`config.mk`:
```
export PLATFORM = asap7
export DESIGN_NAME = seq_muldiv
export DESIGN_NICKNAME = d
export VERILOG_FILES = /design/src/rtl/seq_muldiv.sv
export SDC_FILE = /design/constraint.sdc
export NUM_CORES = 1
export LEC_CHECK = 0
export BUFFER_PORTS_ARGS = -buffer_cell BUFx4_ASAP7_75t_R
export CORE_MARGIN = 0.75
export CORE_UTILIZATION = 23
export CORNER = TC
export CTS_BUF_LIST = BUFx4_ASAP7_75t_R BUFx8_ASAP7_75t_R BUFx16f_ASAP7_75t_R
export DETAILED_ROUTE_END_ITERATION = 7
export PLACE_DENSITY = 0.48
export SLEW_MARGIN = 20
export SYNTH_ARGS = -nofsm -noshare
export SYNTH_HDL_FRONTEND = slang
export SYNTH_SLANG_ARGS = --single-unit
```
`constraint.sdc`:
```
# times in ps, capacitances in fF
create_clock -name clk -period 2250 [get_ports clk]
set_input_delay 450 -clock clk [delete_from_list [all_inputs] [get_ports clk]]
set_output_delay 450 -clock clk [all_outputs]
set_load 1 [all_outputs]
```
`src/rtl/seq_muldiv.sv`:
```
// Sequential multiply/divide unit.
// Radix-2 shift-add multiply and restoring divide, one bit per cycle, on operand magnitudes.
// The result sign is applied afterwards in a single fix-up cycle.
module seq_muldiv #(
  parameter int unsigned WIDTH = 32
) (
  input  logic             clk,
  input  logic             reset,
  input  logic             start,
  input  logic [1:0]       op,
  input  logic [WIDTH-1:0] a,
  input  logic [WIDTH-1:0] b,
  output logic [WIDTH-1:0] hi,
  output logic [WIDTH-1:0] lo,
  output logic             busy,
  output logic             done,
  output logic             div_zero
);

  localparam int unsigned CW = $clog2(WIDTH) + 1;
  localparam logic [CW-1:0] LastIter = CW'(WIDTH - 1);

  localparam logic [2:0] StIdle = 3'd0;
  localparam logic [2:0] StPrep = 3'd1;
  localparam logic [2:0] StRun  = 3'd2;
  localparam logic [2:0] StFix  = 3'd3;
  localparam logic [2:0] StDone = 3'd4;

  logic [2:0]       state_q, state_d;
  logic [1:0]       op_q;
  logic [WIDTH-1:0] a_q, b_q;
  logic [CW-1:0]    cnt_q;
  logic             neg_q;      // sign of product / quotient
  logic             neg_rem_q;  // sign of remainder (follows dividend)
  logic [WIDTH-1:0] bmag_q;     // multiplicand or divisor magnitude
  logic [WIDTH-1:0] phi_q;      // partial product upper half / running remainder
  logic [WIDTH-1:0] plo_q;      // multiplier bits / dividend bits shifting into quotient

  logic             is_div, is_signed, a_neg, b_neg, b_zero, accept;
  logic [WIDTH-1:0] a_mag, b_mag;
  logic [WIDTH:0]   msum;
  logic [WIDTH:0]   shifted;
  logic             ge;
  logic [WIDTH-1:0] dsub;
  logic [WIDTH-1:0] step_hi, step_lo;
  logic [2*WIDTH-1:0] prod_fix;
  logic [WIDTH-1:0] res_hi, res_lo;

  // Operand decode, per-iteration step and final sign correction.
  always_comb begin
    is_div    = op_q[1];
    is_signed = ~op_q[0];
    a_neg     = is_signed & a_q[WIDTH-1];
    b_neg     = is_signed & b_q[WIDTH-1];
    a_mag     = a_neg ? -a_q : a_q;
    b_mag     = b_neg ? -b_q : b_q;
    b_zero    = (b_q == '0);
    accept    = (state_q == StIdle) && start;

    // Multiply: add multiplicand when the current multiplier bit is set, then shift right.
    msum      = {1'b0, phi_q} + (plo_q[0] ? {1'b0, bmag_q} : '0);
    // Divide: shift in the next dividend bit and subtract when it fits.
    shifted   = {phi_q, plo_q[WIDTH-1]};
    ge        = (shifted >= {1'b0, bmag_q});
    dsub      = shifted[WIDTH-1:0] - bmag_q;

    if (is_div) begin
      step_hi = ge ? dsub : shifted[WIDTH-1:0];
      step_lo = {plo_q[WIDTH-2:0], ge};
    end else begin
      {step_hi, step_lo} = {msum, plo_q[WIDTH-1:1]};
    end

    prod_fix = neg_q ? -{phi_q, plo_q} : {phi_q, plo_q};
    if (is_div) begin
      res_hi = neg_rem_q ? -phi_q : phi_q;
      res_lo = neg_q ? -plo_q : plo_q;
    end else begin
      {res_hi, res_lo} = prod_fix;
    end
  end

  // Next-state logic.
  always_comb begin
    state_d = state_q;
    case (state_q)
      StIdle:  if (start) state_d = StPrep;
      StPrep:  state_d = (is_div && b_zero) ? StDone : StRun;
      StRun:   if (cnt_q == LastIter) state_d = StFix;
      StFix:   state_d = StDone;
      StDone:  state_d = StIdle;
      default: state_d = StIdle;
    endcase
  end

  // State register.
  always_ff @(posedge clk or posedge reset) begin
    if (reset) state_q <= StIdle;
    else       state_q <= state_d;
  end

  // Operand capture; only an accepted start updates these.
  always_ff @(posedge clk or posedge reset) begin
    if (reset) begin
      op_q <= '0;
      a_q  <= '0;
      b_q  <= '0;
    end else if (accept) begin
      op_q <= op;
      a_q  <= a;
      b_q  <= b;
    end
  end

  // Iterative datapath: magnitude setup in PREP, one bit per RUN cycle.
  always_ff @(posedge clk or posedge reset) begin
    if (reset) begin
      cnt_q     <= '0;
      neg_q     <= 1'b0;
      neg_rem_q <= 1'b0;
      bmag_q    <= '0;
      phi_q     <= '0;
      plo_q     <= '0;
    end else if (state_q == StPrep) begin
      cnt_q     <= '0;
      neg_q     <= a_neg ^ b_neg;
      neg_rem_q <= a_neg;
      bmag_q    <= b_mag;
      phi_q     <= '0;
      plo_q     <= a_mag;
    end else if (state_q == StRun) begin
      cnt_q <= cnt_q + 1'b1;
      phi_q <= step_hi;
      plo_q <= step_lo;
    end
  end

  // Result registers change only on entry to DONE; div_zero clears on an accepted start.
  always_ff @(posedge clk or posedge reset) begin
    if (reset) begin
      hi       <= '0;
      lo       <= '0;
      div_zero <= 1'b0;
    end else if (accept) begin
      div_zero <= 1'b0;
    end else if (state_q == StPrep && is_div && b_zero) begin
      hi       <= a_q;
      lo       <= '1;
      div_zero <= 1'b1;
    end else if (state_q == StFix) begin
      hi <= res_hi;
      lo <= res_lo;
    end
  end

  assign busy = (state_q == StPrep) || (state_q == StRun) || (state_q == StFix);
  assign done = (state_q == StDone);

endmodule

```
# Word-level counts from Yosys, hierarchy flattened

Index checks and enable logic that the tools add are counted.

Bits in registers: 238
Bits in latches: 0
RAM bits: 0
Bits in read-only memories: 0
Input bits: 69
Output and inout port bits: 67
Word-level logic and storage cells: 74
Memories kept: 0

Add/subtract/negate cells: 8
$mul: 0
Divide/modulo/power cells: 0
$lt $le $gt $ge: 1
Equal/unequal tests: 7
Shift operators: 0
Muxes and demuxes: 27
Bitwise gates (word level): 5
Reduce and logical (&&, ||, !) cells: 13

Operators by type and width:

| kind                | number |
|---|---|
| $mux 32             | 18 |
| $neg 32->32         | 4 |
| $mux 64             | 1 |
| $neg 64->64         | 1 |
| $add 32x32->33      | 1 |
| $ge 33x32->1        | 1 |
| $logic_not 32->1    | 1 |
| $sub 32x32->32      | 1 |
| $mux 6              | 2 |
| $pmux 3 s4          | 1 |
| $mux 3              | 3 |
| $add 6x1->6 const B | 1 |
| $eq 3x2->1 const B  | 2 |
| $eq 6x5->1 const B  | 1 |
| $reduce_bool 2->1   | 3 |
| $logic_and 1x1->1   | 4 |
| $ne 2x2->1 const B  | 2 |
| $reduce_and 2->1    | 2 |
| $eq 3x1->1 const B  | 1 |
| $eq 3x3->1 const B  | 1 |
| $logic_not 3->1     | 1 |
| $and 1x1->1         | 2 |
| $logic_or 1x1->1    | 2 |
| $mux 1              | 2 |
| 2 further kinds     | 3 |

# Logic depth before layout (Yosys ltp)

Gate-level depths: netlist of the first run.

Depth in word-level cells: 5
Mapped depth: 17

# Worst setup path after synthesis of the first run

OpenSTA, ideal clock, no wires.

Path kind: input-to-reg
Start: input start
End: register b_q[5]
Setup time: 18.8 ps
Data arrival time: 619.0 ps
Required time: 2231.2 ps
Setup slack: 1612.2 ps
Stages: 7
Buffers on the path: 3
Cells stage by stage: INVx1 OR3x1 BUFx2 BUFx2 BUFx2 NAND2x1 OA21x2

Cells in the longest elaborated chain, start to end: 1

RTL lines:

| what                 | line | source |
|---|---|---|
| from (decl)          | 9    | `input logic start,` |
| $logic_and 1x1->1    | 58   | `accept = (state_q == StIdle) && start;` |
| to (signal assigned) | 107  | `b_q <= '0;` |
| to (signal assigned) | 111  | `b_q <= b;` |
| to (decl)            | 31   | `logic [WIDTH-1:0] a_q, b_q;` |

Every way passes these cells.
A chain may end at the register's enable or synchronous reset.

# Final worst setup path of the first run

Start: input start
End: register b_q[13]

Same word-level chain as after synthesis.

==> results of run 1 <==
-- kinds of logic (layout without fill, tap and decap cells) --
| family | Yosys count | count (layout) | synth area share (%) |
|---|---|---|---|
| fa+ha+maj | 40 | 40 | 1.75 |
| xor+xnor | 254 | 254 | 13.3 |
| compound gates | 735 | 735 | 26.3 |
| other cells | 1 | 238 | 0.0142 |
| flops | 238 | 238 | 29.3 |
| simple gates | 744 | 744 | 22.5 |
| buf+inv | 357 | 357 | 6.89 |
-- area by class of cell --
class | instances | share of cell area (%)
sequential | 238 | 26.7
clock inverter | 5 | 0.112
clock buffer | 22 | 1.68
tie | 238 | 3.08
multi-input combinational | 1773 | 58.1
timing repair buffer | 159 | 5.09
tap | 338 | 2.92
inverter | 171 | 2.24
-- power breakdown --
part	switching [uW]	internal (uW)
clock	48.7	53.3
sequential	128	213
combinational	396	476
-- sequential cells by signal, summed over array words and instances, names as in the netlist, 2 cells and up --
register and count:
state_q 3, b_q 32, cnt_q 6, a_q 32, lo 32, bmag_q 32, hi 32, phi_q 32
plo_q 32, op_q 2
-- final timing paths --
kind | slack, ps | endpoint | depth (start not counted)
max | 1472 | b_q[13] | 8
min | 57 | lo[23] | 1
max reg2reg | 1569 | phi_q[28] | 12
min reg2reg | 57 | lo[23] | 1
max in group asynchronous | 1671 | bmag_q[4] | 4
min in group asynchronous | 382 | lo[2] | 2
-- layer usage --
metal / up-vias / track usage, % / share of wire [%]
M7: - / 0 / 0
M6: 0 / 0 / 0
M5: 2 / 0.942 / 1.6
M4: 121 / 1.67 / 7.1
M3: 1104 / 14.6 / 47
M2: 14100 / 19.7 / 45
M1: 8453 / - / -
-- metrics by stage --
stage               cells  hold WS, ps  cell area [um2]  setup WS [ps]  power, uW
floorplan            2606         54.9              318           1144       1080
global placement     2913         57.3              330           1421       1210
detailed placement   2913         57.9              330           1417       1210
CTS                  2940         57.6              336           1518       1310
global route         2944         58.6              338           1478       1360
finish               2944         56.7              338           1472       1310
-- worst reg2reg max path: cells and delay by family (launching register included) --
family | cells | stage delay (ps)
compound gates | 3 | 94
simple gates | 6 | 240
fa+ha+maj | 1 | 27
buf+inv | 2 | 179
flops | 1 | 132
-- cells in the mapped netlist (all sizes together) --
cell / number
MAJ: 38
AND3: 138
OA31: 8
NOR2: 68
AOI21: 67
AOI211: 4
AND4: 51
OR4: 21
AO222: 5
AOI221: 3
OR2: 66
OAI22: 21
DFFASRHQN: 238
NAND3: 11
AO211: 5
OAI21: 31
AOI22: 15
NAND2: 137
AO31: 7
AND2: 146
BUF: 186
NOR3: 7
AO21: 256
OR3: 68
AO32: 23
OA22: 5
FA: 2
OA21: 190
INV: 171
TIEHI: 1
AND5: 21
AO22: 29
AO221: 24
XNOR2: 214
OR5: 10
OA211: 42
XOR2: 40
==> qor.csv, run 1 <==
metric,value,unit
min-delay worst type,flop to flop,
detailed-route vias per instance,8.06,
Iter 0 DRT Violations,549,
Period minus WS final,778,ps
post-layout util,25.3,%
Synth Instances,2369,
clock tree sinks,238,
crit path launch,start,
crit path cell chain,"BUFx4, INVx1, OR3x1, BUFx6f, BUFx3, BUFx3, NAND2x1, OA21x2",
CP max FO,51,
GP Congestion,0.591,
number of global-route vias before repair,20100,
row cnt,135,
Yosys top cell by area,DFFASRHQNx1,
clk buf depth,3,
Final TNS setup,0,ps
fill cell count,6167,
"commonest non-fill, non-tap cell in the layout",AO21x1,
first-pass GRT wire length,13.5,mm
"Seq/Total Area, Yosys",29.3,%
"FF+latch count, synth",238,
CP dominant cell by count,BUFx3,
DR WL M3,4.40,mm
M4 wire len,668,um
total track usage,7.59,%
final period utilization,34.6,%
slew margin rel.,24.8,%
synthesized area,308,um2
Final setup viols,0,
post-synthesis cell type count,47,
Final Skew,9.99,ps
vias post-DR,23700,
die area,1450,um2
TritonCTS clock tree,built,
Die Wd,38.1,um
drt wl/cell,3.20,um
number of port buffers,135,
yosys warns,1,
Worst Setup End Kind,flop,
RSZ-0062 raised after global routing,no,
Antenna Diode Count,0,
final WL,9.42,mm
Routed Antenna Nets,0,
WP buf/inv,5,
H-tree levels,1,
Slew @ Worst Pin,241,ps
CP startpoint kind,input port,
Overflow after GRT,0,
Initial Utilization,23.1,%
dpl hpwl,6.86,mm
M2 Wirelength,4.20,mm
CP arrival,846,ps
PostCTS Resize Cnt,0,
Worst-path clk slew,15,ps
"Hold-fix buffers, CTS",0,
chip height,38.1,um
Setup Crit Path Kind,input port to flop,
Ports,136,
worst flop-to-flop path startpoint,plo_q[0],
Worst Hold Launch,lo[23],
TritonRoute pass-1 iters,5,
core area,1330,um2
MaxCap Viol Count,0,
crit-path leading delay family,buffers and inverters,
"commonest non-fill, non-tap cells in the layout","AO21x1, DFFASRHQNx1, TIEHIx1",
share of cells above drive strength 1,37.0,%
Reg area,90.2,um2
Root Buffer,BUFx8,
# DRC,0,
Syn Area/Cell,0.130,um2
peak supply drop,0.908,mV
Num CTS Buffers,17,
Final #Nets,2669,
WP data required,2318,ps
# Post-CTS Setup Buffers,0,
Leakage,0.247,uW
fmax,1.29,GHz
max-slew violations,0,
top post-synthesis cells by area,"DFFASRHQNx1, XNOR2x2, AO21x1",
CP peak stage delay,84,ps
area of the multi-input gates,196,um2
"Slowest-stage cell, CP",BUFx3,
Final Hold Viols,0,
largest net degree at the start of global routing,121,
synthesis-to-layout area growth,9.68,%
Worst-Skew Late Latency,92,ps
outcome,"finished, final reports clean",
PD cells,3890,nW/um2
post-synth top area share,29.3,%
No activity file was read; power rests on OpenSTA's default activity.
==> run 2, diff against run 1 <==
clock period = 770 ps   (was 2250 ps; I/O delays follow)
==> qor.csv, run 2 (synthesis results as in run 1) <==
metric,value,unit,change
outcome,"finished, final reports clean",,
slew margin rel.,25.0,%,+0.24 points
max-slew violations,0,,unchanged
Setup Crit Path Kind,flop to flop,,
Highest Signal Layer,M5,,
M2 Wirelength,4.18,mm,-0.26%
M4 wire len,792,um,+19%
"commonest non-fill, non-tap cell in the layout",AO21x1,,
Ports,136,,unchanged
crit path cell chain,"BUFx6f, BUFx24, OR5x1, AND3x1, OR2x2, OR5x1, AND3x1, OA211x2, OA21x2, XNOR2x2, AO221x1",,
WP data required,839,ps,-1479 ps
total track usage,7.80,%,+0.21 points
GP Congestion,0.590,,-0.14%
number of global-route vias before repair,20200,,+0.70%
number of port buffers,135,,unchanged
H-tree levels,1,,unchanged
Leakage,0.250,uW,+1.1%
CP peak stage delay,101,ps,+17 ps
Num CTS Buffers,17,,unchanged
"commonest non-fill, non-tap cells in the layout","AO21x1, DFFASRHQNx1, TIEHIx1",,
row cnt,135,,unchanged
Initial Utilization,23.1,%,unchanged
CP arrival,675,ps,-171 ps
CP startpoint kind,flop,,
TritonCTS clock tree,built,,
clock tree sinks,238,,unchanged
final WL,9.76,mm,+3.6%
PostCTS Resize Cnt,0,,unchanged
dpl cell area,332,um2,+0.49%
Final setup viols,0,,unchanged
fill cell count,6095,,-1.2%
crit-path leading delay family,simple AND/OR/NAND/NOR gates,,
Period minus WS final,606,ps,
# Post-CTS Setup Buffers,0,,unchanged
Slew @ Worst Pin,240,ps,-0.760 ps
Final Skew,9.56,ps,-0.424 ps
Worst-path clk slew,17,ps,+2 ps
Overflow after GRT,0,,unchanged
peak supply drop,2.83,mV,+210%
# DRC,0,,unchanged
dpl hpwl,7.28,mm,+6.0%
Post-Layout Inst Area,340,um2,+0.70%
clk buf depth,3,,unchanged
Routed Antenna Nets,0,,unchanged
Final TNS setup,0,ps,unchanged
vias post-DR,24200,,+2.1%
die area,1450,um2,unchanged
WP buf/inv,2,,-3
DR WL M3,4.61,mm,+4.7%
final period utilization,78.7,%,
Root Buffer,BUFx8,,
Iter 0 DRT Violations,436,,-21%
TritonRoute pass-1 iters,4,,-1
PD cells,11500,nW/um2,+190%
Worst-Skew Late Latency,91,ps,about the same
share of cells above drive strength 1,37.5,%,+0.50 points
RSZ-0062 raised after global routing,no,,
area of the multi-input gates,196,um2,unchanged
Placed Instances,2932,,+0.65%
min-delay worst type,flop to flop,,
synthesis-to-layout area growth,10.5,%,
first-pass GRT wire length,13.7,mm,+1.6%
Non-Filler Instances,2965,,+0.71%
core area,1330,um2,unchanged
MaxCap Viol Count,0,,unchanged
chip height,38.1,um,unchanged
Worst Setup End Kind,flop,,
detailed-route vias per instance,8.17,,+1.3%
Reg area,90.2,um2,unchanged
Final Hold Viols,0,,unchanged
fmax,1.65,GHz,
Die Wd,38.1,um,unchanged
Antenna Diode Count,0,,unchanged
largest net degree at the start of global routing,158,,+31%
CP max FO,50,,-2.0%
"Slowest-stage cell, CP",DFFASRHQNx1,,
drt wl/cell,3.29,um,+2.9%
"Hold-fix buffers, CTS",0,,unchanged
Final #Nets,2688,,+0.71%
[run 2: cell count changes in the layout (fill, tap and decap cells not counted)]
cell	previous run	this run
BUFx16f	16	14
BUFx12	1	0
BUFx8	5	4
CKINVDCx6p67	0	1
INVx2	5	6
INVx5	0	1
BUFx3	15	35
BUFx6f	4	3
BUFx24	1	4
[run 2: final cells by class]
| cell class | instances | area share, % |
|---|---|---|
| clock buffer | 21 | 1.62 |
| clock inverter | 8 | 0.253 |
| inverter | 171 | 2.23 |
| multi-input combinational | 1773 | 57.7 |
| sequential | 238 | 26.5 |
| tap | 338 | 2.90 |
| tie | 238 | 3.06 |
| timing repair buffer | 178 | 5.66 |
[run 2: through the flow]
stage	util (%)	hold slack [ps]	total power, uW	worst slack, ps
after CTS	25.4	57.6	3890	192
final	25.5	57.2	3900	164
after global routing	25.5	59.1	4030	170
after floorplan	-	54.9	3150	144
after global placement	24.9	57.3	3590	208
after detailed placement	24.9	57.9	3580	202
[run 2: power by group]
part / internal (uW) / switching (uW) / leakage (uW)
combinational: 1400 / 1230 / 0.198
clock: 154 / 148 / 0.00919
sequential: 621 / 348 / 0.0428
total: 2180 / 1720 / 0.250
[run 2: final timing paths]
path	cells after the start	end	from	slack [ps]
worst max-delay path	11	phi_q[26]	plo_q[0]	164
worst min-delay path	1	lo[23]	lo[23]	57
worst max register to register	11	phi_q[26]	plo_q[0]	164
worst min register to register	1	lo[23]	lo[23]	57
max in group asynchronous	4	a_q[23]	reset	520
min in group asynchronous	2	div_zero	reset	79
[run 2: metal layers]
| metal | vias to the layer above | GRT usage [%] |
|---|---|---|
| M4 | 125 | 1.72 |
| M7 | - | 0 |
| M1 | 8493 | - |
| M2 | 14200 | 19.9 |
| M3 | 1369 | 15.3 |
| M5 | 0 | 1.04 |
| M6 | 0 | 0 |
[run 2: worst reg2reg max path, delay by kind of cell, from the launching register on]
kind	cells	stage delay (ps)
buffers and inverters	2	123
XOR/XNOR	1	29
AO/OA/AOI/OAI	3	88
flip-flops	1	101
AND/OR/NAND/NOR	5	244
==> run 3, diff against run 2 <==
ABC_AREA = 1   (was unset)
PLACE_DENSITY = 0.47   (was 0.48)
clock period = 560 ps   (was 770 ps; I/O delays follow)
==> qor.csv, run 3 <==
metric,value,unit,change
outcome,"finished, final reports clean",,
largest net degree at the start of global routing,92,,-42%
post-synthesis cell type count,44,,-6.4%
clock tree sinks,238,,unchanged
final period utilization,87.4,%,+8.7 points
peak supply drop,7.95,mV,+180%
synthesized area,338,um2,+9.9%
Period minus WS final,489,ps,-116 ps
yosys warns,1,,unchanged
PD cells,14500,nW/um2,+27%
Die Wd,39.8,um,+4.6%
WP data required,627,ps,-212 ps
detailed-route vias per instance,7.36,,-9.9%
fmax,2.04,GHz,+24%
Final setup viols,0,,unchanged
"top cells by count, synth","INVx1, NAND2x1, NOR2x1",,
MaxCap Viol Count,0,,unchanged
chip height,39.8,um,+4.6%
# DRC,0,,unchanged
Synth Instances,2853,,+20%
Ports,136,,unchanged
dpl hpwl,8.48,mm,+16%
drt wl/cell,2.98,um,-9.4%
number of port buffers,135,,unchanged
Final Hold Viols,0,,unchanged
"commonest non-fill, non-tap cell in the layout",INVx1,,
"FF+latch count, synth",238,,unchanged
CP startpoint kind,flop,,
Initial Utilization,23.2,%,+0.10 points
Post-Layout Inst Area,372,um2,+9.6%
min-delay worst type,input port to async pin,,
"Hold-fix buffers, CTS",0,,unchanged
max-slew violations,0,,unchanged
TritonRoute pass-1 iters,4,,unchanged
Antenna Diode Count,0,,unchanged
Worst-path clk slew,17,ps,about the same
vias post-DR,25900,,+6.8%
area of the multi-input gates,218,um2,+11%
crit path cell chain,"BUFx6f, NOR2x2, NOR2x2, INVx1, NAND2x1, NOR2x1, NAND2x1, NOR2x1, NAND2x1, AOI21x1, INVx1, NAND3x1, AOI21x1, AOI21x1, OAI21x1",,
fill cell count,6807,,+12%
Syn Area/Cell,0.118,um2,-8.8%
TritonCTS clock tree,built,,
slew margin rel.,23.5,%,-1.5 points
Leakage,0.269,uW,+7.5%
CP peak stage delay,97,ps,-4 ps
share of cells above drive strength 1,23.3,%,-14 points
H-tree levels,1,,unchanged
Overflow after GRT,0,,unchanged
Num CTS Buffers,16,,-1
first-pass GRT wire length,14.9,mm,+9.0%
crit-path leading delay family,simple AND/OR/NAND/NOR gates,,
Worst-Skew Late Latency,90,ps,about the same
Non-Filler Instances,3517,,+19%
Root Buffer,BUFx8,,
core area,1460,um2,+9.4%
final WL,10.5,mm,+7.5%
top post-synthesis cells by area,"DFFASRHQNx1, NAND2x1, OAI21x1",,
"Seq/Total Area, Yosys",26.7,%,-2.6 points
die area,1590,um2,+9.5%
Placed Instances,3489,,+19%
total track usage,7.80,%,about the same
Worst Setup End Kind,flop,,
cell with the most instances after synthesis,INVx1,,
synthesis-to-layout area growth,10.2,%,
CP max FO,35,,-30%
Routed Antenna Nets,0,,unchanged
Final #Nets,3225,,+20%
GP Congestion,0.600,,+1.6%
"Slowest-stage cell, CP",DFFASRHQNx1,,
"commonest non-fill, non-tap cells in the layout","INVx1, NAND2x1, NOR2x1",,
Final TNS setup,0,ps,unchanged
PostCTS Resize Cnt,0,,unchanged
Reg area,90.2,um2,unchanged
Tot Pwr,5410,uW,+39%
dpl cell area,366,um2,+10%
Yosys top cell by area,DFFASRHQNx1,,
row cnt,141,,+4.4%
RSZ-0062 raised after global routing,no,,
post-synth top area share,26.7,%,-2.6 points
CP arrival,556,ps,-119 ps
Setup Crit Path Kind,flop to flop,,
async set or reset register ratio after synthesis,100,%,unchanged
clk buf depth,3,,unchanged
WP buf/inv,3,,+1
Post-synth top flop,DFFASRHQNx1,,
Slew @ Worst Pin,245,ps,+4.92 ps
number of global-route vias before repair,22300,,+10%
# Post-CTS Setup Buffers,0,,unchanged
Final Skew,10.1,ps,+0.577 ps
Iter 0 DRT Violations,370,,-15%
[run 3: final timing paths]
kind                          start          to  slack (ps)  depth (start not counted)
max                        plo_q[0]   phi_q[27]          71                         15
min                           reset      a_q[3]          47                          2
max reg2reg                plo_q[0]   phi_q[27]          71                         15
min reg2reg                   lo[0]       lo[0]          57                          1
max in group asynchronous     reset  bmag_q[25]         360                          3
min in group clk              b[11]     b_q[11]          52                          2
[run 3: layer usage]
| metal | wire [um] | GRT usage (%) | vias to the layer above |
|---|---|---|---|
| M5 | 177 | 0.999 | 0 |
| M1 | - | - | 9613 |
| M6 | 0 | 0 | 0 |
| M3 | 4700 | 14.5 | 1228 |
| M4 | 742 | 1.48 | 111 |
| M7 | 0 | 0 | - |
| M2 | 4870 | 21.1 | 14900 |
[run 3: final cells by class]
class	count	share of cell area (%)
tie cells	238	2.79
well taps	353	2.76
repair buffers	186	5.10
clock buffers	21	1.48
multi-input cells	2076	58.6
clock inverters	7	0.309
inverters	398	4.78
flip-flops and latches	238	24.2
[run 3: stage by stage]
stage | util [%] | hold slack [ps] | setup slack, ps
2_1_floorplan | - | 54.8 | 129
3_3_place_gp | 25.1 | 57.8 | 88.1
3_5_place_dp | 25.1 | 57.9 | 81.3
4_1_cts | 25.6 | 46.0 | 73.8
5_1_grt | 25.6 | 39.3 | 50.9
6_report | 25.6 | 46.7 | 70.6
[run 3: cell families after synthesis]
family | synth area share, %
compound gates | 28.3
buf+inv | 8.78
xor+xnor | 7.83
flops | 26.7
simple gates | 28.1
other cells | 0.0129
fa+ha+maj | 0.237
[run 3: power breakdown]
| part | switching, uW | total [uW] | internal, uW | leakage, uW |
|---|---|---|---|---|
| registers | 370 | 1200 | 829 | 0.0411 |
| logic | 2160 | 3800 | 1640 | 0.218 |
| clock network | 203 | 416 | 213 | 0.00937 |
[run 3: worst register-to-register path: stages (launching register included)]
cell and delay (ps):
DFFASRHQNx1 97, BUFx6f 48, NOR2x2 64, NOR2x2 18, INVx1 12, NAND2x1 25, NOR2x1 32, NAND2x1 32
NOR2x1 27, NAND2x1 19, AOI21x1 17, INVx1 18, NAND3x1 12, AOI21x1 16, AOI21x1 17, OAI21x1 14
